[src/rtl/fp_pkg.sv]
// Shared floating-point definitions for the adder datapath and its normalizer.
package fp_pkg;

   localparam int EXP_W  = 8;
   localparam int FRAC_W = 23;
   localparam int BIAS   = 127;
   localparam logic [EXP_W-1:0] EXP_INF = 8'hFF;

   typedef enum logic [2:0] {
      IDLE,
      CHECK,
      NORM,
      ROUND,
      OUT
   } state_t;

   typedef struct packed {
      logic              sign;
      logic [EXP_W-1:0]  exp;
      logic [FRAC_W-1:0] frac;
   } fp_word_t;

endpackage

[src/rtl/fp_rne_rshift.sv]
// Combinational right shift by one with round-to-nearest-even (sticky taken as 0).
module fp_rne_rshift #(
   parameter int W = 25
) (
   input  logic [W-1:0] a,
   output logic [W-1:0] y,
   output logic         carry
);

   logic guard;
   logic new_lsb;

   assign guard   = a[0];
   assign new_lsb = a[1];

   // A tie rounds up only when that makes the kept LSB even.
   assign y     = {1'b0, a[W-1:1]} + W'(guard & new_lsb);
   assign carry = y[W-1];

endmodule

[src/rtl/fp_normalize_round.sv]
// Post-add normalizer: iterative left shift on cancellation, RNE right shift on carry,
// packed single-precision output with overflow/underflow flags over a valid/ready pair.
module fp_normalize_round
   import fp_pkg::*;
#(
   parameter int EXP_W  = 8,
   parameter int FRAC_W = 23
) (
   input  logic                    clk,
   input  logic                    reset,
   input  logic                    in_valid,
   output logic                    in_ready,
   input  logic                    in_sign,
   input  logic [EXP_W-1:0]        in_exp,
   input  logic [FRAC_W+1:0]       in_frac,
   output logic                    out_valid,
   input  logic                    out_ready,
   output logic [EXP_W+FRAC_W:0]   out_result,
   output logic                    out_overflow,
   output logic                    out_underflow
);

   localparam int FW = FRAC_W + 2;
   localparam int EW = EXP_W + 1;
   localparam logic [EW-1:0] EMAX = {1'b0, {EXP_W{1'b1}}};
   localparam logic [EW-1:0] EONE = EW'(1);

   state_t        state;
   logic          s;
   logic [EW-1:0] e;
   logic [FW-1:0] f;

   logic [FW-1:0] f_shl;
   logic [EW-1:0] e_dec;
   logic [FW-1:0] r1_y;
   logic          r1_carry;
   logic [FW-1:0] f_rnd;
   logic [EW-1:0] e_rnd;

   assign in_ready = (state == IDLE);

   assign f_shl = f << 1;
   assign e_dec = e - EONE;

   fp_rne_rshift #(.W(FW)) u_rne (
      .a     (f),
      .y     (r1_y),
      .carry (r1_carry)
   );

   // A re-carry can only yield 1.000..0, so the second shift needs no rounding.
   assign f_rnd = r1_carry ? (r1_y >> 1) : r1_y;
   assign e_rnd = e + EONE + EW'(r1_carry);

   always_ff @(posedge clk) begin
      // NOTE: all state here is sequential, so only non-blocking assignments are used.
      if (reset) begin
         state         <= IDLE;
         s             <= 1'b0;
         e             <= '0;
         f             <= '0;
         out_valid     <= 1'b0;
         out_result    <= '0;
         out_overflow  <= 1'b0;
         out_underflow <= 1'b0;
      end else begin
         case (state)
            IDLE: begin
               if (in_valid) begin
                  s     <= in_sign;
                  e     <= {1'b0, in_exp};
                  f     <= in_frac;
                  state <= CHECK;
               end
            end

            CHECK: begin
               out_overflow  <= 1'b0;
               out_underflow <= 1'b0;
               if (e == EMAX) begin
                  out_result <= {s, {EXP_W{1'b1}}, f[FRAC_W-1:0]};
                  out_valid  <= 1'b1;
                  state      <= OUT;
               end else if (f == '0) begin
                  out_result <= '0;
                  out_valid  <= 1'b1;
                  state      <= OUT;
               end else if (f[FW-1]) begin
                  state <= ROUND;
               end else if (f[FW-2]) begin
                  out_result <= {s, e[EXP_W-1:0], f[FRAC_W-1:0]};
                  out_valid  <= 1'b1;
                  state      <= OUT;
               end else if (e <= EONE) begin
                  out_result    <= {s, {(EXP_W+FRAC_W){1'b0}}};
                  out_underflow <= 1'b1;
                  out_valid     <= 1'b1;
                  state         <= OUT;
               end else begin
                  state <= NORM;
               end
            end

            NORM: begin
               e <= e_dec;
               f <= f_shl;
               if (f_shl[FW-2]) begin
                  out_result <= {s, e_dec[EXP_W-1:0], f_shl[FRAC_W-1:0]};
                  out_valid  <= 1'b1;
                  state      <= OUT;
               end else if (e_dec == EONE) begin
                  // Exponent exhausted before the hidden bit surfaced: flush, no denormals.
                  out_result    <= {s, {(EXP_W+FRAC_W){1'b0}}};
                  out_underflow <= 1'b1;
                  out_valid     <= 1'b1;
                  state         <= OUT;
               end
            end

            ROUND: begin
               if (e_rnd >= EMAX) begin
                  out_result   <= {s, {EXP_W{1'b1}}, {FRAC_W{1'b0}}};
                  out_overflow <= 1'b1;
               end else begin
                  out_result <= {s, e_rnd[EXP_W-1:0], f_rnd[FRAC_W-1:0]};
               end
               out_valid <= 1'b1;
               state     <= OUT;
            end

            OUT: begin
               if (out_ready) begin
                  out_valid <= 1'b0;
                  state     <= IDLE;
               end
            end

            default: state <= IDLE;
         endcase
      end
   end

endmodule

[config.mk]
export PLATFORM = ihp-sg13g2
export DESIGN_NAME = fp_normalize_round
export DESIGN_NICKNAME = d
export VERILOG_FILES = /design/src/rtl/fp_pkg.sv /design/src/rtl/fp_rne_rshift.sv /design/src/rtl/fp_normalize_round.sv
export SDC_FILE = /design/constraint.sdc
export NUM_CORES = 1
export LEC_CHECK = 0
export BUFFER_PORTS_ARGS = -buffer_cell sg13g2_buf_2
export CAP_MARGIN = 20
export CORE_ASPECT_RATIO = 1.25
export CORE_MARGIN = 30
export CORE_UTILIZATION = 53
export DETAILED_ROUTE_END_ITERATION = 12
export PLACE_DENSITY = 0.78
export SLEW_MARGIN = 20
export SYNTH_ARGS = -nofsm -noshare
export SYNTH_HDL_FRONTEND = slang
export SYNTH_SLANG_ARGS = --single-unit
export TNS_END_PERCENT = 20
[constraint.sdc]
create_clock -name clk -period 1.5 [get_ports clk]
set_input_delay 0.3 -clock clk [delete_from_list [all_inputs] [get_ports clk]]
set_output_delay 0.3 -clock clk [all_outputs]
set_load 0.05 [all_outputs]
Yosys cells after proc, flatten, opt, wreduce, memory -nomap -nowiden:

Index checks and enable logic that the tools add are counted.
W data, S select, Z words.

* $lt $le $gt $ge: 2
* muxes and demuxes: 42
* add/sub/neg operators: 4
* reduce and logical (&&, ||, !) cells: 14
* equality and inequality tests: 14
* bitwise gates (word level): 1

Operator list (number)
* $mux W32: 7
* $pmux W32 S3: 1
* $pmux W25 S2: 1
* $mux W31: 1
* $mux W3: 9
* $add A24 B1 Y25: 1
* $logic_not A25 Y1: 1
* $mux W25: 1
* $mux W23: 1
* $pmux W9 S2: 1
* $mux W1: 15
* $pmux W3 S5: 1
* $ne A2 B2 Y1 const B: 5
* $add A9 B1 Y9: 1
* $add A9 B1 Y9 const B: 1
* $eq A9 B1 Y1 const B: 1
* $eq A9 B8 Y1 const B: 1
* $ge A9 B8 Y1 const B: 1
* $le A9 B1 Y1 const B: 1
* $mux W9: 1
* $sub A9 B1 Y9 const B: 1
* $eq A3 B2 Y1 const B: 2
* $reduce_and A2 Y1: 3
* $reduce_and A3 Y1: 2
* 14 further kinds: 17

* output and inout bits: 36
* register bits after elaboration: 73
* bits of input ports: 38
* logic and storage cells: 85

Logic depth before layout (Yosys ltp):

Gate-level depths: netlist (run 1).

* depth after elaboration: 7
* gate-level depth with buffers: 10
* depth with buffers taken out: 7

Modules after synthesis:

From an unflattened synthesis (run 1), not the netlist that was laid out.

* cell total of the unflattened synthesis: 643
* area total of the unflattened synthesis: 9426.4 µm²

By module, submodules not included
* fp_normalize_round: seq. area each 3576.2 µm², times used 1, cells each 577, area each 8688.0 µm²
* fp_rne_rshift: seq. area each 0.0 µm², times used 1, cells each 66, area each 738.5 µm²

Least setup slack after synthesis (run 1):

No wires, ideal clock.

* path kind: register to register
* start: reg state[2]
* end: reg e[3]
* buffers on the path: 3
* arrival time: 1.595 ns
* cell stages (with the launch flop): 11
* period minus slack after synthesis: 1.725 ns
* library setup time: 0.129 ns
* required time: 1.371 ns
* path slack: -0.225 ns
* cell sequence: dfrbpq_1 > buf_1 > nor3_1 > inv_1 > nor2_1 > buf_1 > nor2_1 > buf_1 > a21oi_1 > nor2_1 > nor3_1

* cells in the longest elaborated chain, start to end: 3
* elaborated cells between the ends (all ways): 6
* those cells by class: eq/ne: 2; mux: 1; reduce/logical: 3

RTL lines
* start, declared: line fp_normalize_round.sv:28 `state_t state;`
* start signal, assigned: line fp_normalize_round.sv:58 `state <= IDLE;`
* start signal, assigned: line fp_normalize_round.sv:73 `state <= CHECK;`
* start signal, assigned: line fp_normalize_round.sv:83 `state <= OUT;`
* $logic_not A3 Y1 (*)
* via in_ready: line fp_normalize_round.sv:12 `output logic in_ready,`
* $ne A2 B2 Y1 (no line) or $reduce_bool A2 Y1 (tied branches)
* $reduce_and A2 Y1 (no line)
* end signal, assigned: line fp_normalize_round.sv:71 `e <= {1'b0, in_exp};`
* end, declared: line fp_normalize_round.sv:30 `logic [EW-1:0] e;`

Mark *: on every way through the listed nets, which the timed path passes. The rest lies on a longest branch.
A chain may end at the register's enable or synchronous reset.

Final worst setup path (run 1):

* start: reg f[1]
* end: reg out_result[21]

* cells in the longest elaborated chain, start to end: 6
* elaborated cells between the ends (all ways): 13
* those cells by class: add/sub: 2; order compare: 1; eq/ne: 2; mux: 5; bitwise: 1; reduce/logical: 2

RTL lines
* start, declared: line fp_normalize_round.sv:31 `logic [FW-1:0] f;`
* start signal, assigned: line fp_normalize_round.sv:72 `f <= in_frac;`
* start signal, assigned: line fp_normalize_round.sv:106 `f <= f_shl;`
* $and A1 B1 Y1: line fp_rne_rshift.sv:17 `assign y = {1'b0, a[W-1:1]} + W'(guard & new_lsb);`
* $add A24 B1 Y25: line fp_rne_rshift.sv:17
* $add A9 B1 Y9: line fp_normalize_round.sv:53 `assign e_rnd = e + EONE + EW'(r1_carry);`
* $ge A9 B8 Y1: line fp_normalize_round.sv:121 `if (e_rnd >= EMAX) begin`
* $mux W31: line fp_normalize_round.sv:121
* $pmux W32 S3: line fp_normalize_round.sv:67 `case (state)`
* end signal, assigned: line fp_normalize_round.sv:81 `out_result <= {s, {EXP_W{1'b1}}, f[FRAC_W-1:0]};`
* end signal, assigned: line fp_normalize_round.sv:122 `out_result <= {s, {EXP_W{1'b1}}, {FRAC_W{1'b0}}};`
* end signal, assigned: line fp_normalize_round.sv:125 `out_result <= {s, e_rnd[EXP_W-1:0], f_rnd[FRAC_W-1:0]};`
* end, declared: line fp_normalize_round.sv:18 `output logic [EXP_W+FRAC_W:0] out_result,`

Parallel ways exist; a longest one is shown, timed or not.

==> results of run 1 <==
[power groups by stage]
| stage | Sequential, W | Combinational (W) | Clock, W |
|---|---|---|---|
| after CTS | 0.00381 | 0.00399 | 0.00233 |
| after global routing | 0.00386 | 0.00439 | 0.00241 |
| after detailed placement | 0.00381 | 0.00385 | 0 |
| final | 0.00381 | 0.00407 | 0.00230 |
| after floorplan | 0.00432 | 0.00225 | 0 |
| after global placement | 0.00379 | 0.00376 | 0 |
[cell type report]
cell class / count / share of cell area (%)
Clock buffer: 17 / 6.33
Timing Repair Buffer: 262 / 19.1
Clock inverter: 7 / 0.322
Sequential cell: 73 / 30.3
Multi-Input combinational cell: 450 / 38.9
Inverter: 11 / 0.521
Tie cell: 73 / 4.47
[cells in the mapped netlist]
| library cell | n |
|---|---|
| nor2b_2 | 10 |
| nor4_1 | 8 |
| buf_4 | 6 |
| nor2_1 | 35 |
| or4_1 | 4 |
| a21o_1 | 3 |
| nand3_1 | 29 |
| dfrbpq_1 | 73 |
| mux2_1 | 1 |
| nor2_2 | 1 |
| tiehi | 1 |
| xnor2_1 | 25 |
| nor4_2 | 4 |
| o21ai_1 | 54 |
| nor3_2 | 2 |
| or3_2 | 1 |
| inv_2 | 1 |
| and4_2 | 1 |
| and4_1 | 4 |
| nand2_2 | 10 |
| nand2b_1 | 9 |
| buf_2 | 7 |
| and2_1 | 10 |
| xor2_1 | 2 |
| and3_1 | 2 |
| a22oi_1 | 45 |
| nand2_1 | 58 |
| buf_16 | 2 |
| nor3_1 | 12 |
| nand3b_1 | 5 |
| buf_8 | 22 |
| buf_1 | 38 |
| nand4_1 | 20 |
| or2_1 | 2 |
| a221oi_1 | 16 |
| a21oi_1 | 68 |
| nor2b_1 | 8 |
| a21oi_2 | 1 |
| inv_1 | 10 |
[worst paths after layout]
path	from	to	cells past startpoint
setup reg to reg	f[1]$_SDFFE_PP0P_	out_result[21]$_SDFFE_PP0P_	8
setup / recovery	f[1]$_SDFFE_PP0P_	out_result[21]$_SDFFE_PP0P_	8
hold reg to reg	out_underflow$_SDFFE_PP0P_	out_underflow$_SDFFE_PP0P_	2
hold / removal	in_sign	s$_SDFFE_PP0P_	3
[repair_timing]
item / in CTS / in global routing
setup buffers: 27 / 5
endpoints found under the setup margin: 32 / 40
resized for setup: 24 / 10
hold buffers: 0 / 0
pin swaps: 37 / 20
[routing by layer]
| layer | part of all wire, % | up-vias | GRT usage, % |
|---|---|---|---|
| Metal5 | 0 | - | 0 |
| Metal4 | 11 | 0 | 0.922 |
| Metal3 | 35 | 417 | 10.7 |
| Metal2 | 53 | 2506 | 25.1 |
| Metal1 | - | 2738 | - |
[logic make-up (layout without fill, tap and decap cells)]
logic type | count (synthesis) | in the layout | share of synthesized area [%]
flip-flops | 73 | 73 | 38.9
AND/OR/NAND/NOR | 235 | 235 | 24.1
XOR/XNOR | 27 | 27 | 4.27
other | 1 | 73 | 0.0790
AO/OA/AOI/OAI | 187 | 187 | 20.5
multiplexers | 1 | 1 | 0.197
buffers and inverters | 86 | 297 | 11.9
[worst min-delay path, cell delays in order]
cell and delay [ps]:
buf_2 60, a21oi_1 60, nor2_1 30
[metrics by stage]
step,cell area [µm²],util (%)
2_1_floorplan,9720,-
3_3_place_gp,10700,63.4
3_5_place_dp,10700,63.4
4_1_cts,11800,69.9
5_1_grt,11800,70.4
6_report,11800,70.4
[registers in the layout, indices dropped and copies added (netlist names)]
signal / cells
e: 9
f: 25
out_overflow: 1
out_result: 32
out_underflow: 1
out_valid: 1
s: 1
state: 3
[cells in the final DEF (no fill, tap or decap), drive strengths merged, types with 14 or more instances in the layout]
cell | synthesis | layout
tiehi | 1 | 73
inv | 11 | 18
nand2 | 68 | 68
xnor2 | 25 | 25
nand4 | 20 | 20
o21ai | 54 | 54
a221oi | 16 | 16
a22oi | 45 | 45
nor2b | 18 | 18
nor2 | 36 | 36
dfrbpq | 73 | 73
a21oi | 69 | 69
buf | 75 | 279
nor3 | 14 | 14
nand3 | 29 | 29
==> flow_summary.toml, run 1 <==
[worst_setup_path]
cp_slowest_cell = "nor4_2"
worst_setup_path_end_kind = "register"
cpPeakStageDelay_ps = 270
crit_buf_inv = 2
critPathArrivalTime_ps = 1760
cp_max_fo = 4
worst-setup-path-type = "register to register"
r2r_setup_slack_ps = -90
required_ps = 1670
path_cells = "nand4_1 > nor4_2 > and4_2 > nor4_2 > buf_2 > buf_1 > a221oi_1 > a21oi_1"
worst_setup_path_start_kind = "register"
cpLargestDelayFamily = "simple AND/OR/NAND/NOR gates"
cpMostUsedCell = "nor4_2"

[clock_network]
cts_sinks = 73
cts_tree = "done"
cts_buffers = 17
htree_num_levels = 4
clkSlewWorstSetupHoldPaths_ps = 30
clockBufferDepth = 2
clk_latency_ps = 300
clock-root-buffer = "buf_8"

[synth]
ys.warnings.count = 1
synth_area_um2 = 9190
synth.avg_cell_area_um2 = 15.1
synth_top_area_share_pct = 38.9
yosysTopAreaCell = "dfrbpq_1"
ys_ff_latch = 73
synth_area_leaders = "dfrbpq_1 (39%), a21oi_1 (6.7%), buf_8 (5.6%), o21ai_1 (5.3%), a22oi_1 (5.3%)"
syn-instance-count = 610
ys_types = 39
seq_area_frac_synth_pct = 38.9

[cells_and_area]
n_antenna_cell = 0
fillers = 842
multi_input_area_um2 = 4600
seq_area_um2 = 3590
area_delta_synth_final_pct = 28.8
final_nets = 926
layoutNonFillerInstCount = 893
drive_gt1_share_pct = 21.1

[pwr]
clkPwrFrac_pct = 22.6
ir_drop_uv = 11900
leakage_nw = 379
swShare_pct = 34.3
power_switching_w = 0.00349
power_frac_comb_pct = 40.0
seqPwrFrac_pct = 37.4
p_int_w = 0.00669
p_per_area_nw_per_um2 = 860
total_power_w = 0.0102

[floorplanning]
core_area_um2 = 16800
ios = 74
die_h_um = 207
die_x_um = 178
tap_cells = 0
dieArea_um2 = 36800
start_util_pct = 54.6
fp-row-count = 38

[sta]
setup_tns_ps = -2150
tightest_slew_ps = 308
rsz0062_at_grt = "true"
relSlewSlack_pct = 87.7
setup_viol = 32
fmax_mhz = 627
slew_violations = 0
fin_hold_ws_ps = 189
final.setup_skew_ps = 6.26
final.min_clock_period_ps = 1590
final-hold-violation-count = 0
drv_fanout = 1
fin_crit_sh_pct = 106
fin_ws_ps = -94.9

[place]
port_buffers = 73
dp_cells = 837
place_congestion = 0.494
pre_cts_ws_ps = -126
hpwl_mm = 18.8

[route]
vias_per_cell = 6.34
metal3_length_mm = 8.38
ant_nets = 0
routed_wl_mm = 23.9
drc = 0
dr_wl_metal4_mm = 2.73
drt_iter0_drc = 557
first_pass_iters = 5
metal2Wirelength_mm = 12.8
wl_per_cell_um = 26.7
vias = 5661

[global_routing]
antenna_found_initial = 0
grt_overflow = 0
grt_max_degree = 17
grt_usage_pct = 8.73
grt_pass1_vias = 5308
grt_pass1_wl_mm = 36.5

[min_path]
hold_path_class = "input pin to register"

[status]
status = "complete, but fails checks"
failed_checks = "fanout limit, setup timing"

[run]
maxCapViolCount = 0
Power figures use the tool's default switching activity.
==> inputs of run 2 (changes only) <==
--- a/config.mk
+++ b/config.mk
@@ -11,6 +11,7 @@
 export CORE_MARGIN = 30
 export CORE_UTILIZATION = 53
 export DETAILED_ROUTE_END_ITERATION = 12
+export MAX_ROUTING_LAYER = Metal4
 export PLACE_DENSITY = 0.78
 export SLEW_MARGIN = 20
 export SYNTH_ARGS = -nofsm -noshare
==> run 2 against run 1 <==
  * The flow still finishes with violations (fanout limit, setup timing)
  * Combinational power increased by 2%
  * Register-to-register slack worse by 20 ps
  * Critical path depth rose by 2
  * Global-route usage up 3.3 points
  * Utilization increased by 0.38 points
  * Die area unchanged
==> flow_summary.toml, run 2 (synthesis gave the netlist of run 1 again) <==
[worst_setup_path]
cpMostUsedCell = "buf_4"
crit_buf_inv = 4
cpLargestDelayFamily = "buffers and inverters"
worst_setup_path_end_kind = "register"
cp_max_fo = 8
cp_slowest_cell = "dfrbpq_2"
cpPeakStageDelay_ps = 190
critPathArrivalTime_ps = 1790
required_ps = 1680
path_cells = "nor4_2 > and4_1 > nand4_1 > buf_2 > a221oi_1 > buf_4 > buf_4 > buf_1 > o21ai_1 > nor2b_2"
worst-setup-path-type = "register to register"
worst_setup_path_start_kind = "register"

[sta]
setup_viol = 32
fmax_mhz = 620
rsz0062_at_grt = "true"
final-hold-violation-count = 0
slew_violations = 0
fin_ws_ps = -113
final.min_clock_period_ps = 1610
drv_fanout = 1
fin_crit_sh_pct = 108
tightest_slew_ps = 288
setup_tns_ps = -1930
relSlewSlack_pct = 88.5
final.setup_skew_ps = 7.61

[clock_network]
clk_latency_ps = 300
cts_sinks = 73
cts_tree = "done"
htree_num_levels = 4
clockBufferDepth = 2
cts_buffers = 17
clkSlewWorstSetupHoldPaths_ps = 30
clock-root-buffer = "buf_8"

[route]
ant_nets = 0
routed_wl_mm = 23.9
drt_iter0_drc = 516
vias = 5669
vias_per_cell = 6.33
wl_per_cell_um = 26.7
first_pass_iters = 5
drc = 0

[place]
place_congestion = 0.609
pre_cts_ws_ps = -126
dp_cells = 837
place_area_um2 = 10700
hpwl_mm = 18.8
port_buffers = 73

[floorplanning]
dieArea_um2 = 36800
core_area_um2 = 16800
die_x_um = 178
fp-row-count = 38
die_h_um = 207
ios = 74
start_util_pct = 54.6
tap_cells = 0

[pwr]
p_per_area_nw_per_um2 = 863
total_power_w = 0.0103
leakage_nw = 379
ir_drop_uv = 12000

[status]
failed_checks = "fanout limit, setup timing"
status = "complete, but fails checks"

[cells_and_area]
drive_gt1_share_pct = 21.3
postLayoutCellArea_um2 = 11900
final_cell_mix = "buf_1 (145), buf_2 (104), tiehi (73)"
fillers = 831
final_nets = 928
layout_commonest_cell = "buf_1"
largest_register_ffs = 32
largest-register = "out_result"
reg_top3 = "out_result: 32 flops, f: 25 flops, e: 9 flops"
seq_area_um2 = 3590
layoutNonFillerInstCount = 895
multi_input_area_um2 = 4620
area_delta_synth_final_pct = 29.5
n_antenna_cell = 0

[global_routing]
grt_pass1_wl_mm = 36.5
grt_max_degree = 17
grt_usage_pct = 12.1
grt_overflow = 0
antenna_found_initial = 0
grt_pass1_vias = 5287

[min_path]
hold_path_class = "input pin to register"

[run]
maxCapViolCount = 0
run 2: metrics by stage:
step	hold WS, ps	utilization (%)
after floorplan	289	-
after global placement	278	63.4
after detailed placement	289	63.4
after CTS	176	69.9
after global routing	171	70.8
final	191	70.8
run 2: worst register-to-register path, delay by kind of cell (launching register included):
family / cells / stage delay [ps]
AO/OA/AOI/OAI: 2 / 260
buffers and inverters: 4 / 530
flip-flops: 1 / 190
AND/OR/NAND/NOR: 4 / 510
run 2: repair_timing:
item | CTS | global route
pin swaps | 37 | 24
setup buffers | 27 | 7
hold buffers | 0 | 0
setup endpoints to repair | 32 | 40
resized for setup | 24 | 15
run 2: layout make-up:
class / count / area share, %
clock buffers: 17 / 6.29
clock inverters: 7 / 0.320
inverters: 11 / 0.518
multi-input cells: 450 / 38.8
flip-flops and latches: 73 / 30.2
tie cells: 73 / 4.45
repair buffers: 264 / 19.5
run 2: worst paths after layout:
path	startpoint	end	slack, ps	depth (start not counted)
max	f[6]$_SDFFE_PP0P_	out_result[10]$_SDFFE_PP0P_	-110	10
min reg2reg	out_underflow$_SDFFE_PP0P_	out_underflow$_SDFFE_PP0P_	290	2
max reg2reg	f[6]$_SDFFE_PP0P_	out_result[10]$_SDFFE_PP0P_	-110	10
min	in_sign	s$_SDFFE_PP0P_	190	3
run 2: per-layer routing:
| metal | vias to the layer above | routed length, µm | global-route usage, % |
|---|---|---|---|
| Metal5 | - | 0 | - |
| Metal4 | 0 | 2820 | 0.837 |
| Metal3 | 407 | 8420 | 10.6 |
| Metal2 | 2525 | 12700 | 25.2 |
| Metal1 | 2737 | - | - |
run 2: report_power, final:
part / internal, W / switching, W
clock: 0.00161 / 0.000697
combinational: 0.00163 / 0.00253
sequential: 0.00352 / 0.000286
total: 0.00676 / 0.00351
==> inputs of run 3 (changes only) <==
--- a/config.mk
+++ b/config.mk
@@ -5,14 +5,15 @@
 export SDC_FILE = /design/constraint.sdc
 export NUM_CORES = 1
 export LEC_CHECK = 0
-export BUFFER_PORTS_ARGS = -buffer_cell sg13g2_buf_2
 export CAP_MARGIN = 20
 export CORE_ASPECT_RATIO = 1.25
 export CORE_MARGIN = 30
-export CORE_UTILIZATION = 53
+export CORE_UTILIZATION = 55
+export CTS_BUF_LIST = sg13g2_buf_4
 export DETAILED_ROUTE_END_ITERATION = 12
+export DONT_BUFFER_PORTS = 1
 export MAX_ROUTING_LAYER = Metal4
-export PLACE_DENSITY = 0.78
+export PLACE_DENSITY = 0.75
 export SLEW_MARGIN = 20
 export SYNTH_ARGS = -nofsm -noshare
 export SYNTH_HDL_FRONTEND = slang
==> run 3 against run 2 <==
  * The run still ends with fanout limit, setup timing unresolved
  * Sequential share of layout area is 3.9 points higher
  * Non-clock buffer count is 104 lower
  * Register-to-register slack better by 20 ps
  * Worst hold slack worse by 130 ps
  * Design area is 11% lower
  * Clock skew is 2.3 ps lower
  * Flip-flop and latch count stayed put
  * First-iteration DRC count is 15% lower
  * Highest routed layer unchanged
==> flow_summary.toml, run 3 (synthesis gave the netlist of run 1 again) <==
[pwr]
clkPwrFrac_pct = 10.5
power_switching_w = 0.00314
seqPwrFrac_pct = 52.6
swShare_pct = 36.9
leakage_nw = 422
power_frac_comb_pct = 36.9
p_per_area_nw_per_um2 = 806
ir_drop_uv = 9010
p_int_w = 0.00535

[clock_network]
cts_buffers = 17
cts_sinks = 73
htree_num_levels = 4
clockBufferDepth = 2
cts_tree = "done"
clkSlewWorstSetupHoldPaths_ps = 50
clock-root-buffer = "buf_4"
clk_latency_ps = 290

[sta]
tightest_slew_ps = 275
final.setup_skew_ps = 5.28
final.min_clock_period_ps = 1590
slew_violations = 0
fin_crit_sh_pct = 106
rsz0062_at_grt = "true"
fin_ws_ps = -94.8
relSlewSlack_pct = 89.0
drv_fanout = 1
fmax_mhz = 627
setup_viol = 32
setup_tns_ps = -1610
final-hold-violation-count = 0

[worst_setup_path]
worst_setup_path_end_kind = "register"
cp_max_fo = 8
cpLargestDelayFamily = "simple AND/OR/NAND/NOR gates"
cpMostUsedCell = "buf_2"
r2r-start = "f[6]$_SDFFE_PP0P_"
worst_setup_path_start_kind = "register"
crit_buf_inv = 4
cp-startpoint = "f[6]$_SDFFE_PP0P_"
required_ps = 1660
cpPeakStageDelay_ps = 200
worst-setup-path-type = "register to register"
critPathArrivalTime_ps = 1760
path_cells = "nor4_2 > and4_1 > nand4_1 > buf_1 > a221oi_1 > buf_2 > buf_4 > buf_2 > o21ai_1 > a21oi_1"
cp_slowest_cell = "dfrbpq_2"

[global_routing]
grt_usage_pct = 11.3
grt_overflow = 0
grt_pass1_vias = 4826
grt_pass1_wl_mm = 33.4
antenna_found_initial = 0
grt_max_degree = 43

[floorplanning]
core_area_um2 = 16500
ios = 74
tap_cells = 0
dieArea_um2 = 35900
die_h_um = 205
die_x_um = 176
start_util_pct = 55.5
fp-row-count = 38

[cells_and_area]
layoutNonFillerInstCount = 791
fillers = 887
area_delta_synth_final_pct = 14.6
seq_area_um2 = 3590
layout_commonest_cell = "buf_1"
largest-register = "out_result"
final_nets = 824
largest_register_ffs = 32
multi_input_area_um2 = 4590
reg_top3 = "out_result: 32 flops, f: 25 flops, e: 9 flops"
drive_gt1_share_pct = 14.2
n_antenna_cell = 0
final_cell_mix = "buf_1 (115), tiehi (73), a21oi_1 (68)"

[route]
metal2Wirelength_mm = 12.0
wl_per_cell_um = 27.5
vias = 5149
routed_wl_mm = 21.8
dr_wl_metal4_mm = 1.93
drt_iter0_drc = 441
ant_nets = 0
metal3_length_mm = 7.87
drc = 0
vias_per_cell = 6.51
first_pass_iters = 4

[status]
status = "complete, but fails checks"
failed_checks = "fanout limit, setup timing"

[min_path]
hold_path_class = "input pin to register"
hold_start = "reset"

[place]
place_congestion = 0.610
dp_cells = 752
hpwl_mm = 17.5
port_buffers = 0

[run]
maxCapViolCount = 0
[run 3: layer usage]
metal,vias to the layer above,share of wire [%],global-route usage (%)
Metal5,-,0,-
Metal4,0,8.8,0.545
Metal3,309,36,10.2
Metal2,2326,55,23.4
Metal1,2514,-,-
[run 3: cell type report]
class                      count  area share [%]
clock buffer                  17            2.34
sequential                    73            34.1
inverter                      11           0.586
clock inverter                 7           0.362
timing repair buffer         160            14.0
multi-input combinational    450            43.6
tie                           73            5.03
[run 3: final timing paths]
check	end	depth (start not counted)	slack [ps]
hold reg to reg	out_result[31]$_SDFFE_PP0P_	2	330
setup reg to reg	out_result[20]$_SDFFE_PP0P_	10	-90
setup / recovery	out_result[20]$_SDFFE_PP0P_	10	-90
hold / removal	f[18]$_SDFFE_PP0P_	1	60
[run 3: through the flow]
| stage | worst slack, ps | total power, W | util [%] | cell area, µm² | hold slack (ps) |
|---|---|---|---|---|---|
| detailed placement | -112 | 0.00731 | 60.0 | 9930 | 312 |
| global placement | -48.2 | 0.00722 | 60.0 | 9930 | 306 |
| global route | -214 | 0.00897 | 63.7 | 10500 | 41.8 |
| finish | -94.8 | 0.00849 | 63.7 | 10500 | 59.3 |
| floorplan | -103 | 0.00657 | - | 9720 | 289 |
| CTS | -31.1 | 0.00835 | 62.9 | 10400 | 59.0 |
[run 3: timing repair]
| action | CTS | global route |
|---|---|---|
| hold buffers | 0 | 0 |
| gates resized for setup | 27 | 12 |
| setup buffers | 10 | 5 |
| setup endpoints to repair | 30 | 35 |
| pin swaps | 24 | 5 |
[run 3: power by group through the flow]
| stage | registers [W] | clock network, W | logic, W |
|---|---|---|---|
| after global routing | 0.00454 | 0.00100 | 0.00343 |
| after global placement | 0.00451 | 0 | 0.00271 |
| final | 0.00446 | 0.000894 | 0.00313 |
| after detailed placement | 0.00451 | 0 | 0.00279 |
| after floorplan | 0.00432 | 0 | 0.00225 |
| after CTS | 0.00450 | 0.000926 | 0.00293 |
